## config.mk

```make
export PLATFORM = asap7
export DESIGN_NAME = pipe_hazard_ctrl_flat
export DESIGN_NICKNAME = d
export VERILOG_FILES = /design/src/rtl/pipe_ctrl_pkg.sv /design/src/rtl/pipe_hazard_ctrl_if.sv /design/src/rtl/haz_fwd_unit.sv /design/src/rtl/pipe_hazard_ctrl.sv /design/src/flat_wrapper.sv
export SDC_FILE = /design/constraint.sdc
export NUM_CORES = 1
export LEC_CHECK = 0
export ABC_CLOCK_PERIOD_IN_PS = 245
export BUFFER_PORTS_ARGS = -buffer_cell BUFx3_ASAP7_75t_R
export CAP_MARGIN = 15
export CORE_MARGIN = 2.5
export CORE_UTILIZATION = 26
export CORNER = BC
export CTS_CLUSTER_SIZE = 16
export DETAILED_ROUTE_END_ITERATION = 10
export GPL_ROUTABILITY_DRIVEN = 0
export PLACE_DENSITY = 0.63
export SYNTH_ARGS = -nofsm -noshare
export SYNTH_HDL_FRONTEND = slang
export SYNTH_SLANG_ARGS = --single-unit
```

## constraint.sdc

```tcl
# times in ps, capacitances in fF
create_clock -name clk -period 245 [get_ports clk]
set_clock_uncertainty 5 [all_clocks]
set_input_delay 49 -clock clk [delete_from_list [all_inputs] [get_ports clk]]
set_output_delay 49 -clock clk [all_outputs]
set_load 0.5 [all_outputs]
```

## src/rtl/pipe_ctrl_pkg.sv

```systemverilog
// Shared types for the pipeline hazard controller: FSM states, forwarding selects,
// write-port and control-bundle structs.
package pipe_ctrl_pkg;

    typedef enum logic [1:0] {
        ST_RUN      = 2'd0,
        ST_LU_STALL = 2'd1,
        ST_BUS_WAIT = 2'd2
    } hz_state_e;

    localparam logic [1:0] FWD_RF    = 2'd0;
    localparam logic [1:0] FWD_EXMEM = 2'd1;
    localparam logic [1:0] FWD_MEMWB = 2'd2;

    localparam int NUM_OPS = 2;
    localparam int REG_W   = 5;

    typedef struct packed {
        logic             we;
        logic [REG_W-1:0] wr;
    } wr_port_t;

    typedef struct packed {
        logic pc_stop;
        logic if_id_stop;
        logic if_id_flush;
        logic id_ex_stop;
        logic id_ex_flush;
        logic ex_mem_stop;
    } ctrl_t;

endpackage

```

## src/rtl/pipe_hazard_ctrl_if.sv

```systemverilog
// Pipeline-to-hazard-controller bundle; master is the datapath, slave is the controller.
interface pipe_hazard_ctrl_if #(parameter int CNT_W = 32);

    logic [4:0]       id_rf_rr1, id_rf_rr2;
    logic             id_use_rs1, id_use_rs2;
    logic [4:0]       ex_rf_wr;
    logic             ex_rf_we, ex_is_load;
    logic [4:0]       ex_rf_rr1, ex_rf_rr2;
    logic [4:0]       mem_rf_wr, wb_rf_wr;
    logic             mem_rf_we, wb_rf_we;
    logic             ex_redirect, bus_busy;

    logic             pc_stop, if_id_stop, if_id_flush;
    logic             id_ex_stop, id_ex_flush, ex_mem_stop;
    logic [1:0]       fwd_a_sel, fwd_b_sel;
    logic             bus_err;
    logic [CNT_W-1:0] stall_cnt, flush_cnt;

    modport master (
        output id_rf_rr1, id_rf_rr2, id_use_rs1, id_use_rs2,
               ex_rf_wr, ex_rf_we, ex_is_load, ex_rf_rr1, ex_rf_rr2,
               mem_rf_wr, mem_rf_we, wb_rf_wr, wb_rf_we, ex_redirect, bus_busy,
        input  pc_stop, if_id_stop, if_id_flush, id_ex_stop, id_ex_flush, ex_mem_stop,
               fwd_a_sel, fwd_b_sel, bus_err, stall_cnt, flush_cnt
    );

    modport slave (
        input  id_rf_rr1, id_rf_rr2, id_use_rs1, id_use_rs2,
               ex_rf_wr, ex_rf_we, ex_is_load, ex_rf_rr1, ex_rf_rr2,
               mem_rf_wr, mem_rf_we, wb_rf_wr, wb_rf_we, ex_redirect, bus_busy,
        output pc_stop, if_id_stop, if_id_flush, id_ex_stop, id_ex_flush, ex_mem_stop,
               fwd_a_sel, fwd_b_sel, bus_err, stall_cnt, flush_cnt
    );

endinterface

```

## src/rtl/haz_fwd_unit.sv

```systemverilog
// Per-operand EX forwarding select; the younger EX_MEM result wins over MEM_WB.
module haz_fwd_unit
    import pipe_ctrl_pkg::*;
(
    input  logic [REG_W-1:0] src,
    input  wr_port_t         mem_wr,
    input  wr_port_t         wb_wr,
    output logic [1:0]       sel
);

    always_comb begin
        sel = FWD_RF;
        // x0 is hardwired zero, so a zero source never takes a bypass
        if (src != '0) begin
            if (mem_wr.we && mem_wr.wr == src)     sel = FWD_EXMEM;
            else if (wb_wr.we && wb_wr.wr == src)  sel = FWD_MEMWB;
        end
    end

endmodule

```

## src/rtl/pipe_hazard_ctrl.sv

```systemverilog
// 5-stage pipeline sequencer: load-use stalls, redirect flushes, bus-wait freeze, forwarding.
// Optional perf counters are built when HAZ_PERF_CNT_EN is defined.
module pipe_hazard_ctrl
    import pipe_ctrl_pkg::*;
#(
    parameter int LOAD_LAT    = 1,
    parameter int BUS_TIMEOUT = 255,
    parameter int CNT_W       = 32
) (
    input  logic              clk,
    input  logic              rst,
    pipe_hazard_ctrl_if.slave hz
);

    localparam logic [2:0] LU_INIT = 3'(LOAD_LAT - 1);

    hz_state_e  state, state_nx, ret_state, ret_nx, eff;
    logic [2:0] lu_cnt, lu_nx;
    logic [7:0] wait_cnt;
    logic       bus_err;
    logic       hazard;
    ctrl_t      ctl;

    assign hazard = hz.ex_is_load && hz.ex_rf_we && (hz.ex_rf_wr != '0) &&
                    ((hz.id_use_rs1 && hz.id_rf_rr1 == hz.ex_rf_wr) ||
                     (hz.id_use_rs2 && hz.id_rf_rr2 == hz.ex_rf_wr));

    // While frozen on the bus, behave as the state that was interrupted
    assign eff = (state == ST_BUS_WAIT) ? ret_state : state;

    always_ff @(posedge clk or posedge rst) begin
        if (rst) begin
            state     <= ST_RUN;
            ret_state <= ST_RUN;
            lu_cnt    <= '0;
        end else begin
            state     <= state_nx;
            ret_state <= ret_nx;
            lu_cnt    <= lu_nx;
        end
    end

    always_comb begin
        state_nx = state;
        ret_nx   = ret_state;
        lu_nx    = lu_cnt;
        if (hz.bus_busy) begin
            state_nx = ST_BUS_WAIT;
            ret_nx   = eff;
        end else if (hz.ex_redirect) begin
            state_nx = ST_RUN;
            lu_nx    = '0;
        end else if (eff == ST_LU_STALL) begin
            if (lu_cnt <= 3'd1) begin
                state_nx = ST_RUN;
                lu_nx    = '0;
            end else begin
                state_nx = ST_LU_STALL;
                lu_nx    = lu_cnt - 3'd1;
            end
        end else if (hazard && LOAD_LAT > 1) begin
            state_nx = ST_LU_STALL;
            lu_nx    = LU_INIT;
        end else begin
            state_nx = ST_RUN;
        end
    end

    always_comb begin
        ctl = '0;
        if (!rst) begin
            if (hz.bus_busy) begin
                ctl.pc_stop     = 1'b1;
                ctl.if_id_stop  = 1'b1;
                ctl.ex_mem_stop = 1'b1;
                ctl.id_ex_stop  = hazard;
            end else if (hz.ex_redirect) begin
                ctl.if_id_flush = 1'b1;
                ctl.id_ex_flush = 1'b1;
            end else if (eff == ST_LU_STALL || hazard) begin
                ctl.pc_stop     = 1'b1;
                ctl.if_id_stop  = 1'b1;
                ctl.id_ex_stop  = 1'b1;
            end
        end
    end

    always_ff @(posedge clk or posedge rst) begin
        if (rst) begin
            wait_cnt <= '0;
            bus_err  <= 1'b0;
        end else if (hz.bus_busy) begin
            if (wait_cnt != 8'hFF) wait_cnt <= wait_cnt + 8'd1;
            if (32'(wait_cnt) + 32'd1 >= 32'(BUS_TIMEOUT)) bus_err <= 1'b1;
        end else begin
            wait_cnt <= '0;
        end
    end

    logic [NUM_OPS-1:0][REG_W-1:0] ex_rr;
    logic [NUM_OPS-1:0][1:0]       fwd_sel;
    wr_port_t                      mem_p, wb_p;

    assign ex_rr = {hz.ex_rf_rr2, hz.ex_rf_rr1};
    assign mem_p = {hz.mem_rf_we, hz.mem_rf_wr};
    assign wb_p  = {hz.wb_rf_we, hz.wb_rf_wr};

    for (genvar i = 0; i < NUM_OPS; i++) begin : g_fwd
        haz_fwd_unit u_fwd (
            .src    (ex_rr[i]),
            .mem_wr (mem_p),
            .wb_wr  (wb_p),
            .sel    (fwd_sel[i])
        );
    end

    assign hz.pc_stop     = ctl.pc_stop;
    assign hz.if_id_stop  = ctl.if_id_stop;
    assign hz.if_id_flush = ctl.if_id_flush;
    assign hz.id_ex_stop  = ctl.id_ex_stop;
    assign hz.id_ex_flush = ctl.id_ex_flush;
    assign hz.ex_mem_stop = ctl.ex_mem_stop;
    assign hz.fwd_a_sel   = rst ? FWD_RF : fwd_sel[0];
    assign hz.fwd_b_sel   = rst ? FWD_RF : fwd_sel[1];
    assign hz.bus_err     = bus_err;

`ifdef HAZ_PERF_CNT_EN
    logic [CNT_W-1:0] stall_cnt, flush_cnt;

    always_ff @(posedge clk or posedge rst) begin
        if (rst) begin
            stall_cnt <= '0;
            flush_cnt <= '0;
        end else begin
            if (ctl.pc_stop && stall_cnt != '1)     stall_cnt <= stall_cnt + CNT_W'(1);
            if (ctl.if_id_flush && flush_cnt != '1) flush_cnt <= flush_cnt + CNT_W'(1);
        end
    end

    assign hz.stall_cnt = stall_cnt;
    assign hz.flush_cnt = flush_cnt;
`else
    assign hz.stall_cnt = '0;
    assign hz.flush_cnt = '0;
`endif

endmodule
```

## src/flat_wrapper.sv

```systemverilog
// flat-port wrapper written by rule: the top's interface ports become plain ports
module pipe_hazard_ctrl_flat import pipe_ctrl_pkg::*;
#(
    parameter int LOAD_LAT    = 1,
    parameter int BUS_TIMEOUT = 255,
    parameter int CNT_W       = 32
)
  (clk, rst, hz_id_rf_rr1, hz_id_rf_rr2, hz_id_use_rs1, hz_id_use_rs2, hz_ex_rf_wr, hz_ex_rf_we, hz_ex_is_load, hz_ex_rf_rr1, hz_ex_rf_rr2, hz_mem_rf_wr, hz_mem_rf_we, hz_wb_rf_wr, hz_wb_rf_we, hz_ex_redirect, hz_bus_busy, hz_pc_stop, hz_if_id_stop, hz_if_id_flush, hz_id_ex_stop, hz_id_ex_flush, hz_ex_mem_stop, hz_fwd_a_sel, hz_fwd_b_sel, hz_bus_err, hz_stall_cnt, hz_flush_cnt);
  pipe_hazard_ctrl_if #(.CNT_W(CNT_W)) hz_i ();
  input  logic clk;
  input  logic rst;
  input wire logic [$bits(hz_i.id_rf_rr1)-1:0] hz_id_rf_rr1;
  input wire logic [$bits(hz_i.id_rf_rr2)-1:0] hz_id_rf_rr2;
  input wire logic [$bits(hz_i.id_use_rs1)-1:0] hz_id_use_rs1;
  input wire logic [$bits(hz_i.id_use_rs2)-1:0] hz_id_use_rs2;
  input wire logic [$bits(hz_i.ex_rf_wr)-1:0] hz_ex_rf_wr;
  input wire logic [$bits(hz_i.ex_rf_we)-1:0] hz_ex_rf_we;
  input wire logic [$bits(hz_i.ex_is_load)-1:0] hz_ex_is_load;
  input wire logic [$bits(hz_i.ex_rf_rr1)-1:0] hz_ex_rf_rr1;
  input wire logic [$bits(hz_i.ex_rf_rr2)-1:0] hz_ex_rf_rr2;
  input wire logic [$bits(hz_i.mem_rf_wr)-1:0] hz_mem_rf_wr;
  input wire logic [$bits(hz_i.mem_rf_we)-1:0] hz_mem_rf_we;
  input wire logic [$bits(hz_i.wb_rf_wr)-1:0] hz_wb_rf_wr;
  input wire logic [$bits(hz_i.wb_rf_we)-1:0] hz_wb_rf_we;
  input wire logic [$bits(hz_i.ex_redirect)-1:0] hz_ex_redirect;
  input wire logic [$bits(hz_i.bus_busy)-1:0] hz_bus_busy;
  output wire logic [$bits(hz_i.pc_stop)-1:0] hz_pc_stop;
  output wire logic [$bits(hz_i.if_id_stop)-1:0] hz_if_id_stop;
  output wire logic [$bits(hz_i.if_id_flush)-1:0] hz_if_id_flush;
  output wire logic [$bits(hz_i.id_ex_stop)-1:0] hz_id_ex_stop;
  output wire logic [$bits(hz_i.id_ex_flush)-1:0] hz_id_ex_flush;
  output wire logic [$bits(hz_i.ex_mem_stop)-1:0] hz_ex_mem_stop;
  output wire logic [$bits(hz_i.fwd_a_sel)-1:0] hz_fwd_a_sel;
  output wire logic [$bits(hz_i.fwd_b_sel)-1:0] hz_fwd_b_sel;
  output wire logic [$bits(hz_i.bus_err)-1:0] hz_bus_err;
  output wire logic [$bits(hz_i.stall_cnt)-1:0] hz_stall_cnt;
  output wire logic [$bits(hz_i.flush_cnt)-1:0] hz_flush_cnt;
  assign hz_i.id_rf_rr1 = hz_id_rf_rr1;
  assign hz_i.id_rf_rr2 = hz_id_rf_rr2;
  assign hz_i.id_use_rs1 = hz_id_use_rs1;
  assign hz_i.id_use_rs2 = hz_id_use_rs2;
  assign hz_i.ex_rf_wr = hz_ex_rf_wr;
  assign hz_i.ex_rf_we = hz_ex_rf_we;
  assign hz_i.ex_is_load = hz_ex_is_load;
  assign hz_i.ex_rf_rr1 = hz_ex_rf_rr1;
  assign hz_i.ex_rf_rr2 = hz_ex_rf_rr2;
  assign hz_i.mem_rf_wr = hz_mem_rf_wr;
  assign hz_i.mem_rf_we = hz_mem_rf_we;
  assign hz_i.wb_rf_wr = hz_wb_rf_wr;
  assign hz_i.wb_rf_we = hz_wb_rf_we;
  assign hz_i.ex_redirect = hz_ex_redirect;
  assign hz_i.bus_busy = hz_bus_busy;
  assign hz_pc_stop = hz_i.pc_stop;
  assign hz_if_id_stop = hz_i.if_id_stop;
  assign hz_if_id_flush = hz_i.if_id_flush;
  assign hz_id_ex_stop = hz_i.id_ex_stop;
  assign hz_id_ex_flush = hz_i.id_ex_flush;
  assign hz_ex_mem_stop = hz_i.ex_mem_stop;
  assign hz_fwd_a_sel = hz_i.fwd_a_sel;
  assign hz_fwd_b_sel = hz_i.fwd_b_sel;
  assign hz_bus_err = hz_i.bus_err;
  assign hz_stall_cnt = hz_i.stall_cnt;
  assign hz_flush_cnt = hz_i.flush_cnt;
  pipe_hazard_ctrl #(.LOAD_LAT(LOAD_LAT), .BUS_TIMEOUT(BUS_TIMEOUT), .CNT_W(CNT_W)) u_core (.clk(clk), .rst(rst), .hz(hz_i));
endmodule
```

==> summary.txt, run 1 <==
Power
  • Total power: 208 uW
  • Sequential group share of total power: 32.3%
  • Comb power frac: about 46%
  • Pleak: 16.5 nW
  • Power Dens Cells: 6890 nW/um^2
  • Switching power: between 70 and 80 uW
  • Int Pwr: 138 uW
  • Sw Ratio: 34.0%
  • Clk pwr share: 22.2%
  • Maximum vdd drop: 1.33 mV

Floorplanning
  • Core ar.: 90.8 um^2
  • Io pins: 120
  • Die Footprint: 216 um^2
  • Die height: ~15 um
  • Rows: 35
  • Initial core utilization: 26.8%
  • Die width: around 15 um

Setup path
  • Crit-path cells: NOR2x1, AO22x1, OA21x2, AO21x1, BUFx3
  • Worst EP arrival: 185 ps
  • Critical path's slowest cell: DFFASRHQNx1
  • Critical Path Sink Type: output pin
  • Critical path launch point type: flip-flop
  • Crit Path Class: reg -> out
  • R2R depth: 4
  • Slowest stage delay, CP: between 50 and 60 ps
  • Worst Path Max Fanout: 5
  • Required time of the critical path: between 150 and 200 ps

Global route
  • Largest net degree at the start of global routing: 19
  • Total GRT Usage: 3.64%
  • Total grt overflow: 0
  • First-pass GRT wire length: 982 um
  • Vias in the first global route: 1,759

Status
  • Status: complete, no violations

STA
  • Max Clock Freq: 4.19 GHz
  • Worst slew margin: 87.4%
  • Tmin final: 239 ps
  • Final Hold Fails: 0
  • Pins Over Slew Limit: 0
  • Tightest Pin Transition: 40.2 ps
  • Final period utilization: between 90% and 100%
  • RSZ-0062 raised after global routing: false
  • Setup_tns: 0 ps
  • Final setup viols: 0

CTS
  • CTS H-Tree Depth: 1
  • Worst skew pair latency: around 32 ps
  • Root Buffer: BUFx2
  • Clock sink count: 16
  • CTS tree: done
  • Max Buffers Root-to-Sink: 2
  • CTS clock-pin slew for the worst setup and hold paths: 20 ps
  • Post-CTS sizing: 0
  • Total CTS buffers: 3

Yosys
  • Synth Flop Type: DFFASRHQNx1
  • Top post-synthesis cells by area: DFFASRHQNx1 (25%), BUFx2 (20%), XNOR2x2 (20%)
  • Post-synthesis sequential area ratio: 24.9%
  • Yosys reg bits: 16
  • Synth Warn #: 1
  • Synth Cell Area: ~24 um^2
  • Cell variety after synth: 32
  • Post-Synthesis Cells: ~200
  • Post-synth top area cell: DFFASRHQNx1
  • Syn_area_per_cell: 0.119 um^2
  • FFs w/ async S/R, synth: between 90% and 100%
  • Post-synth top cells: BUFx2 (68), XNOR2x2 (30), DFFASRHQNx1 (16)
  • Yosys top cell area share: 24.9%
  • Count leader, synth: BUFx2

Final layout
  • Util after Layout: 33.3%
  • Fillers: 472
  • Multi-input gate area: 12.8 um^2
  • ANT cells: 0
  • Storage cell area: 6.07 um^2
  • Share of cells above drive strength 1: 41.7%
  • Fin nets: 323
  • Synthesis-to-layout area growth: 24.1%

Routing
  • Vias: 1,745
  • Vias per Instance: 5.04
  • Drt drc: 0
  • Total routed wirelength: 677 um
  • Antenna viol nets, final: 0
  • DR pass1 iterations: 2
  • Number of DRC markers in iteration 0: 9
  • DR WL/cell: 1.96 um

Run
  • Total of max-cap violations: 0

Placement
  • Detailed Place HPWL: a little over 600 um
  • Buffers on Ports: 55

Min path
  • HP Class: in -> async
[per-stage QoR]
step | instance area (um^2) | cells | worst slack (ps) | hold WS (ps)
2_1_floorplan | 27.8 | 282 | 46.8 | 30.9
3_3_place_gp | 29.8 | 340 | 34.9 | 32.5
3_5_place_dp | 29.8 | 340 | 33.7 | 32.7
4_1_cts | 30.2 | 345 | 7.39 | 16.2
5_1_grt | 30.2 | 346 | 0.562 | 15.9
6_report | 30.2 | 346 | 6.46 | 15.2
[layer usage]
layer | routed length, um | up-vias | global-route usage (%)
M6 | 0 | 0 | 0
M5 | 86 | 2 | 2.76
M4 | 145 | 62 | 4.14
M7 | 0 | - | 0
M1 | - | 677 | -
M3 | 230 | 158 | 5.47
M2 | 215 | 846 | 6.08
[final cells by class]
type                    instances  share of cell area (%)
flip-flops and latches         16                    20.1
clock buffers                   3                   0.723
inverters                       9                    1.35
multi-input cells             108                    42.2
repair buffers                 60                    17.4
well taps                      70                    6.75
tie cells                      80                    11.6
[kinds of logic (layout without fill, tap and decap cells)]
kind of cell / count (synthesis) / in the layout / share of synthesized area, %
compound gates: 22 / 22 / 10.6
xor+xnor: 31 / 31 / 20.4
buf+inv: 78 / 72 / 22.4
flops: 16 / 16 / 24.9
other cells: 2 / 80 / 0.359
simple gates: 55 / 55 / 21.4
[power by group through the flow]
stage	clock [mW]	combinational, mW	sequential, mW
floorplan	0	0.0799	0.0689
global placement	0	0.0913	0.0694
detailed placement	0	0.0918	0.0695
CTS	0.0473	0.0931	0.0673
global route	0.0507	0.101	0.0675
finish	0.0463	0.0949	0.0673
[final timing paths]
kind | startpoint | to | slack (ps)
worst max-delay path | u_core.state[1] | hz_if_id_stop | 6
worst min-delay path | rst | u_core.lu_cnt[2] | 15
worst max register to register | u_core.wait_cnt[3] | u_core.wait_cnt[2] | 75
worst min register to register | u_core.hz.bus_err | u_core.hz.bus_err | 33
max in group asynchronous | rst | u_core.hz.bus_err | 174
min in group clk | hz_bus_busy | u_core.state[1] | 20
[placed cells by master (no fill, tap or decap), types with 3 or more instances in the layout]
cell          n
AND2x2        7
AND3x1        9
AND4x1        8
AO21x1        5
BUFx2         3
BUFx3        60
DFFASRHQNx1  16
INVx1         8
NAND2x1       9
NOR2x1        5
OA21x2        4
OR3x1         6
TIEHIx1      16
TIELOx1      64
XNOR2x2      30
[worst max-delay path, delay by kind of cell (launching register included)]
family	cells	cell delay [ps]
compound gates	3	70
flops	1	52
buf+inv	1	14
simple gates	1	15
[registers in the layout, indices dropped and copies added (netlist names)]
signal,count
u_core.hz.bus_err,1
u_core.lu_cnt,3
u_core.ret_state,2
u_core.state,2
u_core.wait_cnt,8
[repair_timing]
action                     in CTS  in global routing
setup buffers                   2                  1
hold buffers                    0                  0
setup endpoints to repair       2                  1
pin swaps                       0                  0
Note: power is estimated with default switching activity, not from simulation.
==> run 2, diff against run 1 <==
GPL_TIMING_DRIVEN = 0   (was default)
==> summary.txt, run 2 (synthesis results as in run 1) <==
Status
  • Status: complete, no violations

CTS
  • Hold bufs inserted after CTS: 0 (unchanged)
  • CTS H-Tree Depth: 1 (unchanged)
  • Clock sink count: 16 (unchanged)
  • Max Buffers Root-to-Sink: 2 (unchanged)
  • CTS clock-pin slew for the worst setup and hold paths: 20 ps (about the same)
  • Root Buffer: BUFx2
  • CTS tree: done
  • Worst skew pair latency: 32 ps (about the same)
  • Total CTS buffers: 3 (unchanged)

Setup path
  • Slowest stage delay, CP: 49 ps (-3 ps)
  • Bufs and invs on worst path: 3 (+2)
  • CP dominant cell by count: BUFx3
  • Required time of the critical path: 191 ps (about the same)
  • Crit-path cells: BUFx3, INVx1, OA21x2, AND3x1, BUFx3
  • Critical path launch point type: primary input
  • Crit Path Class: in -> out
  • Critical Path Sink Type: output pin
  • Delay-heaviest family, CP: buffers and inverters
  • Worst EP arrival: 175 ps (-9 ps)
  • Worst Path Max Fanout: 20 (+15)
  • Critical path's slowest cell: INVx1

Global route
  • Total GRT Usage: 3.76% (+0.13 points)
  • First-pass GRT wire length: 1020 um (+3.4%)
  • Vias in the first global route: 1,855 (+5.5%)
  • Largest net degree at the start of global routing: 21 (+2)
  • Total grt overflow: 0 (unchanged)

Final layout
  • Largest register FFs: 8 (unchanged)
  • ANT cells: 0 (unchanged)
  • Design area: 35.1 um^2 (+16%)
  • Largest registers: u_core.wait_cnt (8), u_core.lu_cnt (3)
  • Fin nets: 390 (+21%)
  • Synthesis-to-layout area growth: 44.2%
  • Finished Layout Cells: 413 (+19%)
  • Commonest non-fill, non-tap cell in the layout: BUFx2
  • Biggest register: u_core.wait_cnt
  • Most frequent cells in the layout: BUFx2 (70), TIELOx1 (64), BUFx3 (60)
  • Util after Layout: 38.7% (+5.4 points)
  • Share of cells above drive strength 1: 53.4% (+12 points)

STA
  • Final setup viols: 0 (unchanged)
  • Setup_tns: 0 ps (unchanged)
  • Pins Over Slew Limit: 0 (unchanged)
  • Tmin final: 229 ps (-9.41 ps)
  • Tightest Pin Transition: 118 ps (+77.6 ps)
  • Final Hold Fails: 0 (unchanged)
  • Final period utilization: 93.5% (-3.8 points)
  • Max Clock Freq: 4.36 GHz (+4.1%)
  • RSZ-0062 raised after global routing: false
  • Worst slew margin: 63.2% (-24 points)
  • WHS: 9.01 ps (-6.17 ps)

Routing
  • Vias per Instance: 4.64 (-8.0%)
  • Number of DRC markers in iteration 0: 7 (-2)
  • DR WL/cell: 1.68 um (-14%)
  • Antenna viol nets, final: 0 (unchanged)
  • Drt drc: 0 (unchanged)
  • DR pass1 iterations: 3 (+1)
  • Vias: 1,916 (+9.8%)
  • Total routed wirelength: 692 um (+2.2%)

Power
  • Power Dens Cells: 6560 nW/um^2 (-4.9%)
  • Pleak: 21.2 nW (+28%)
  • Maximum vdd drop: 1.54 mV (+15%)

Placement
  • Placed cell count: 406 (+19%)
  • Detailed Place HPWL: 633 um (+2.2%)
  • Placed inst area: 34.5 um^2 (+16%)
  • Buffers on Ports: 54 (-1.8%)

Run
  • Total of max-cap violations: 0 (unchanged)

Floorplanning
  • Die Footprint: 216 um^2 (unchanged)
  • Die width: 14.7 um (unchanged)
  • Die height: 14.7 um (unchanged)
  • Initial core utilization: 26.8% (unchanged)
  • Core ar.: 90.8 um^2 (unchanged)
  • Rows: 35 (unchanged)
  • Io pins: 120 (unchanged)

Min path
  • HP Class: in -> reg
==> run 2: cell count changes in the layout (fill, tap and decap cells not counted), sizes merged <==
cell,change
BUF,+67
==> run 2: path summary, 6_finish.rpt <==
check | start | endpoint | slack (ps) | depth (start not counted)
min in group asynchronous | rst | u_core.lu_cnt[0] | 36 | 2
setup / recovery | rst | hz_fwd_a_sel[0] | 16 | 5
hold / removal | hz_bus_busy | u_core.state[1] | 9 | 1
hold reg to reg | u_core.hz.bus_err | u_core.hz.bus_err | 33 | 1
max in group asynchronous | rst | u_core.wait_cnt[1] | 176 | 2
setup reg to reg | u_core.wait_cnt[3] | u_core.wait_cnt[1] | 75 | 4
==> run 2: what timing repair did <==
action	4_1_cts	5_1_grt
pin swaps	0	2
resized for setup	1	0
setup buffers	2	3
setup endpoints to repair	2	1
==> run 2: cell type report <==
class	instances	area [um^2]
fillers	482	55.7
clock buffers	3	0.219
tie cells	80	3.50
repair buffers	59	5.16
flip-flops and latches	16	6.07
plain buffers	68	4.97
multi-input cells	108	12.8
inverters	9	0.408
well taps	70	2.04
==> run 2: metrics by stage <==
stage / setup slack, ps / power [mW]
global route: 8.52 / 0.242
global placement: 13.3 / 0.183
CTS: 2.10 / 0.230
floorplan: 46.8 / 0.149
finish: 15.9 / 0.230
detailed placement: 13.2 / 0.183
==> run 2: per-layer routing <==
layer  GRT usage (%)  vias up  wire length, um
M7                 0        -                0
M6                 0        0                0
M5              2.54        0               80
M4              5.06       59              176
M3              5.68      159              238
M2              5.88      887              195
M1                 -      811                -
==> run 2: where the power goes <==
group | leakage (nW) | internal (mW) | total (mW) | switching [mW]
combinational | 19.4 | 0.0751 | 0.117 | 0.0420
clock | 0.130 | 0.0167 | 0.0460 | 0.0292
sequential | 1.67 | 0.0631 | 0.0673 | 0.00419
total | 21.2 | 0.155 | 0.230 | 0.0754
==> run 3, diff against run 2 <==
CORE_UTILIZATION = 32   (was 26)
PLACE_DENSITY = 0.73   (was 0.63)
==> summary.txt, run 3 (synthesis results as in run 1) <==
Status
  • Status: complete, no violations

STA
  • Worst slew margin: 62.5% (-0.71 points)
  • Max Clock Freq: 4.21 GHz (-3.5%)
  • Pins Over Slew Limit: 0 (unchanged)
  • Tightest Pin Transition: 120 ps (+2.28 ps)
  • RSZ-0062 raised after global routing: false
  • Final period utilization: 96.9% (+3.4 points)
  • Final worst slack: 7.58 ps (-8.29 ps)
  • Tmin final: 237 ps (+8.29 ps)
  • Final setup viols: 0 (unchanged)
  • Setup_tns: 0 ps (unchanged)
  • Final Hold Fails: 0 (unchanged)

CTS
  • Clock sink count: 16 (unchanged)
  • CTS tree: done
  • CTS H-Tree Depth: 1 (unchanged)
  • Worst skew pair latency: 32 ps (about the same)
  • Max Buffers Root-to-Sink: 2 (unchanged)
  • Root Buffer: BUFx2
  • CTS clock-pin slew for the worst setup and hold paths: 20 ps (about the same)
  • Total CTS buffers: 3 (unchanged)

Setup path
  • R2R depth: 4 (unchanged)
  • Critical Path Sink Type: output pin
  • Required time of the critical path: 191 ps (about the same)
  • Crit-path cells: NOR2x1, AO22x2, OA21x2, AO21x1, BUFx2, BUFx3
  • Worst EP arrival: 183 ps (+8 ps)
  • Slowest stage delay, CP: 49 ps (about the same)
  • Worst Path Max Fanout: 5 (-75%)
  • Critical path's slowest cell: DFFASRHQNx1
  • Critical path launch point type: flip-flop
  • R2R Setup Slk: 72 ps (-4 ps)
  • Crit Path Class: reg -> out

Final layout
  • Share of cells above drive strength 1: 53.1% (-0.27 points)
  • Fillers: 419 (-13%)
  • Synthesis-to-layout area growth: 42.5%
  • Commonest non-fill, non-tap cell in the layout: BUFx2
  • Biggest register: u_core.wait_cnt
  • ANT cells: 0 (unchanged)
  • Largest registers: u_core.wait_cnt (8), u_core.lu_cnt (3)
  • Most frequent cells in the layout: BUFx2 (71), TIELOx1 (64), BUFx3 (57)
  • Fin nets: 388 (-0.51%)
  • Largest register FFs: 8 (unchanged)
  • Design area: 34.7 um^2 (-1.2%)

Floorplanning
  • Die Footprint: 188 um^2 (-13%)
  • Io pins: 120 (unchanged)
  • Die width: 13.7 um (-6.5%)
  • Die height: 13.7 um (-6.5%)
  • Initial core utilization: 33.7% (+6.9 points)
  • Rows: 31 (-11%)
  • Core ar.: 72.3 um^2 (-20%)

Power
  • Pleak: 21.1 nW (-0.59%)
  • Total power: 230 uW (-0.17%)
  • Maximum vdd drop: 1.79 mV (+16%)
  • Power Dens Cells: 6620 nW/um^2 (+1.0%)

Global route
  • Vias in the first global route: 1,887 (+1.7%)
  • Total grt overflow: 0 (unchanged)
  • First-pass GRT wire length: 1030 um (+1.3%)
  • Total GRT Usage: 4.33% (+0.57 points)
  • Largest net degree at the start of global routing: 21 (unchanged)

Min path
  • Hold Path Depth: 1 (unchanged)
  • HP Class: in -> reg

Routing
  • Number of DRC markers in iteration 0: 24 (+17)
  • Vias: 1,951 (+1.8%)
  • DR WL/cell: 1.72 um (+2.8%)
  • Total routed wirelength: 694 um (+0.29%)
  • Vias per Instance: 4.84 (+4.4%)
  • Antenna viol nets, final: 0 (unchanged)
  • DR pass1 iterations: 3 (unchanged)
  • Drt drc: 0 (unchanged)

Run
  • Total of max-cap violations: 0 (unchanged)

Placement
  • Placed inst area: 34.3 um^2 (-0.68%)
  • Detailed Place HPWL: 637 um (+0.66%)
  • Place WS: 14.6 ps (+1.46 ps)
  • Buffers on Ports: 54 (unchanged)
[run 3: cell types whose count changed in the layout (fill, tap and decap cells not counted), sizes merged]
cell,before,now
BUF,130,128
[run 3: critical path, delay by kind of cell, from the launching register on]
kind,cells,cell delay [ps]
DFF,1,49
buffers and inverters,2,26
AOI/OAI and AO/OA,3,61
and+or+nand+nor,1,14
[run 3: final cells by class]
type | instances | area, um^2 | area share [%]
Tap cell | 62 | 1.81 | 5.21
Buffer | 69 | 5.04 | 14.5
Sequential cell | 16 | 6.07 | 17.5
Tie cell | 80 | 3.50 | 10.1
Multi-Input combinational cell | 108 | 12.8 | 36.8
Clock buffer | 3 | 0.219 | 0.630
Timing Repair Buffer | 56 | 4.90 | 14.1
Inverter | 9 | 0.408 | 1.18
[run 3: repair_timing]
| action | in CTS | in global routing |
|---|---|---|
| gates resized for setup | 0 | 1 |
| hold buffers | 0 | 0 |
| setup buffers | 2 | 0 |
| setup endpoints to repair | 1 | 1 |
[run 3: metal layers]
metal / wire [um] / vias up / track usage (%)
M6: 0 / 2 / 0
M2: 204 / 916 / 6.87
M5: 105 / 2 / 3.93
M7: 0 / - / 0
M4: 98 / 78 / 3.49
M1: - / 807 / -
M3: 284 / 146 / 7.44
[run 3: path summary, 6_finish.rpt]
| check | from | to |
|---|---|---|
| hold / removal | hz_bus_busy | u_core.state[1] |
| setup / recovery | u_core.state[1] | hz_pc_stop |
| max in group asynchronous | rst | u_core.wait_cnt[5] |
| hold reg to reg | u_core.hz.bus_err | u_core.hz.bus_err |
| min in group asynchronous | rst | u_core.lu_cnt[2] |
| setup reg to reg | u_core.wait_cnt[3] | u_core.wait_cnt[2] |
[run 3: power by group]
group          internal [mW]  switching, mW
Sequential            0.0631        0.00411
Combinational         0.0747         0.0419
Clock                 0.0167         0.0294
[run 3: through the flow]
stage	hold WS (ps)	std cells	utilization (%)
2_1_floorplan	30.9	282	-
3_3_place_gp	32.3	398	47.4
3_5_place_dp	32.5	398	47.4
4_1_cts	7.74	403	48.0
5_1_grt	7.26	403	48.0
6_report	8.62	403	48.0
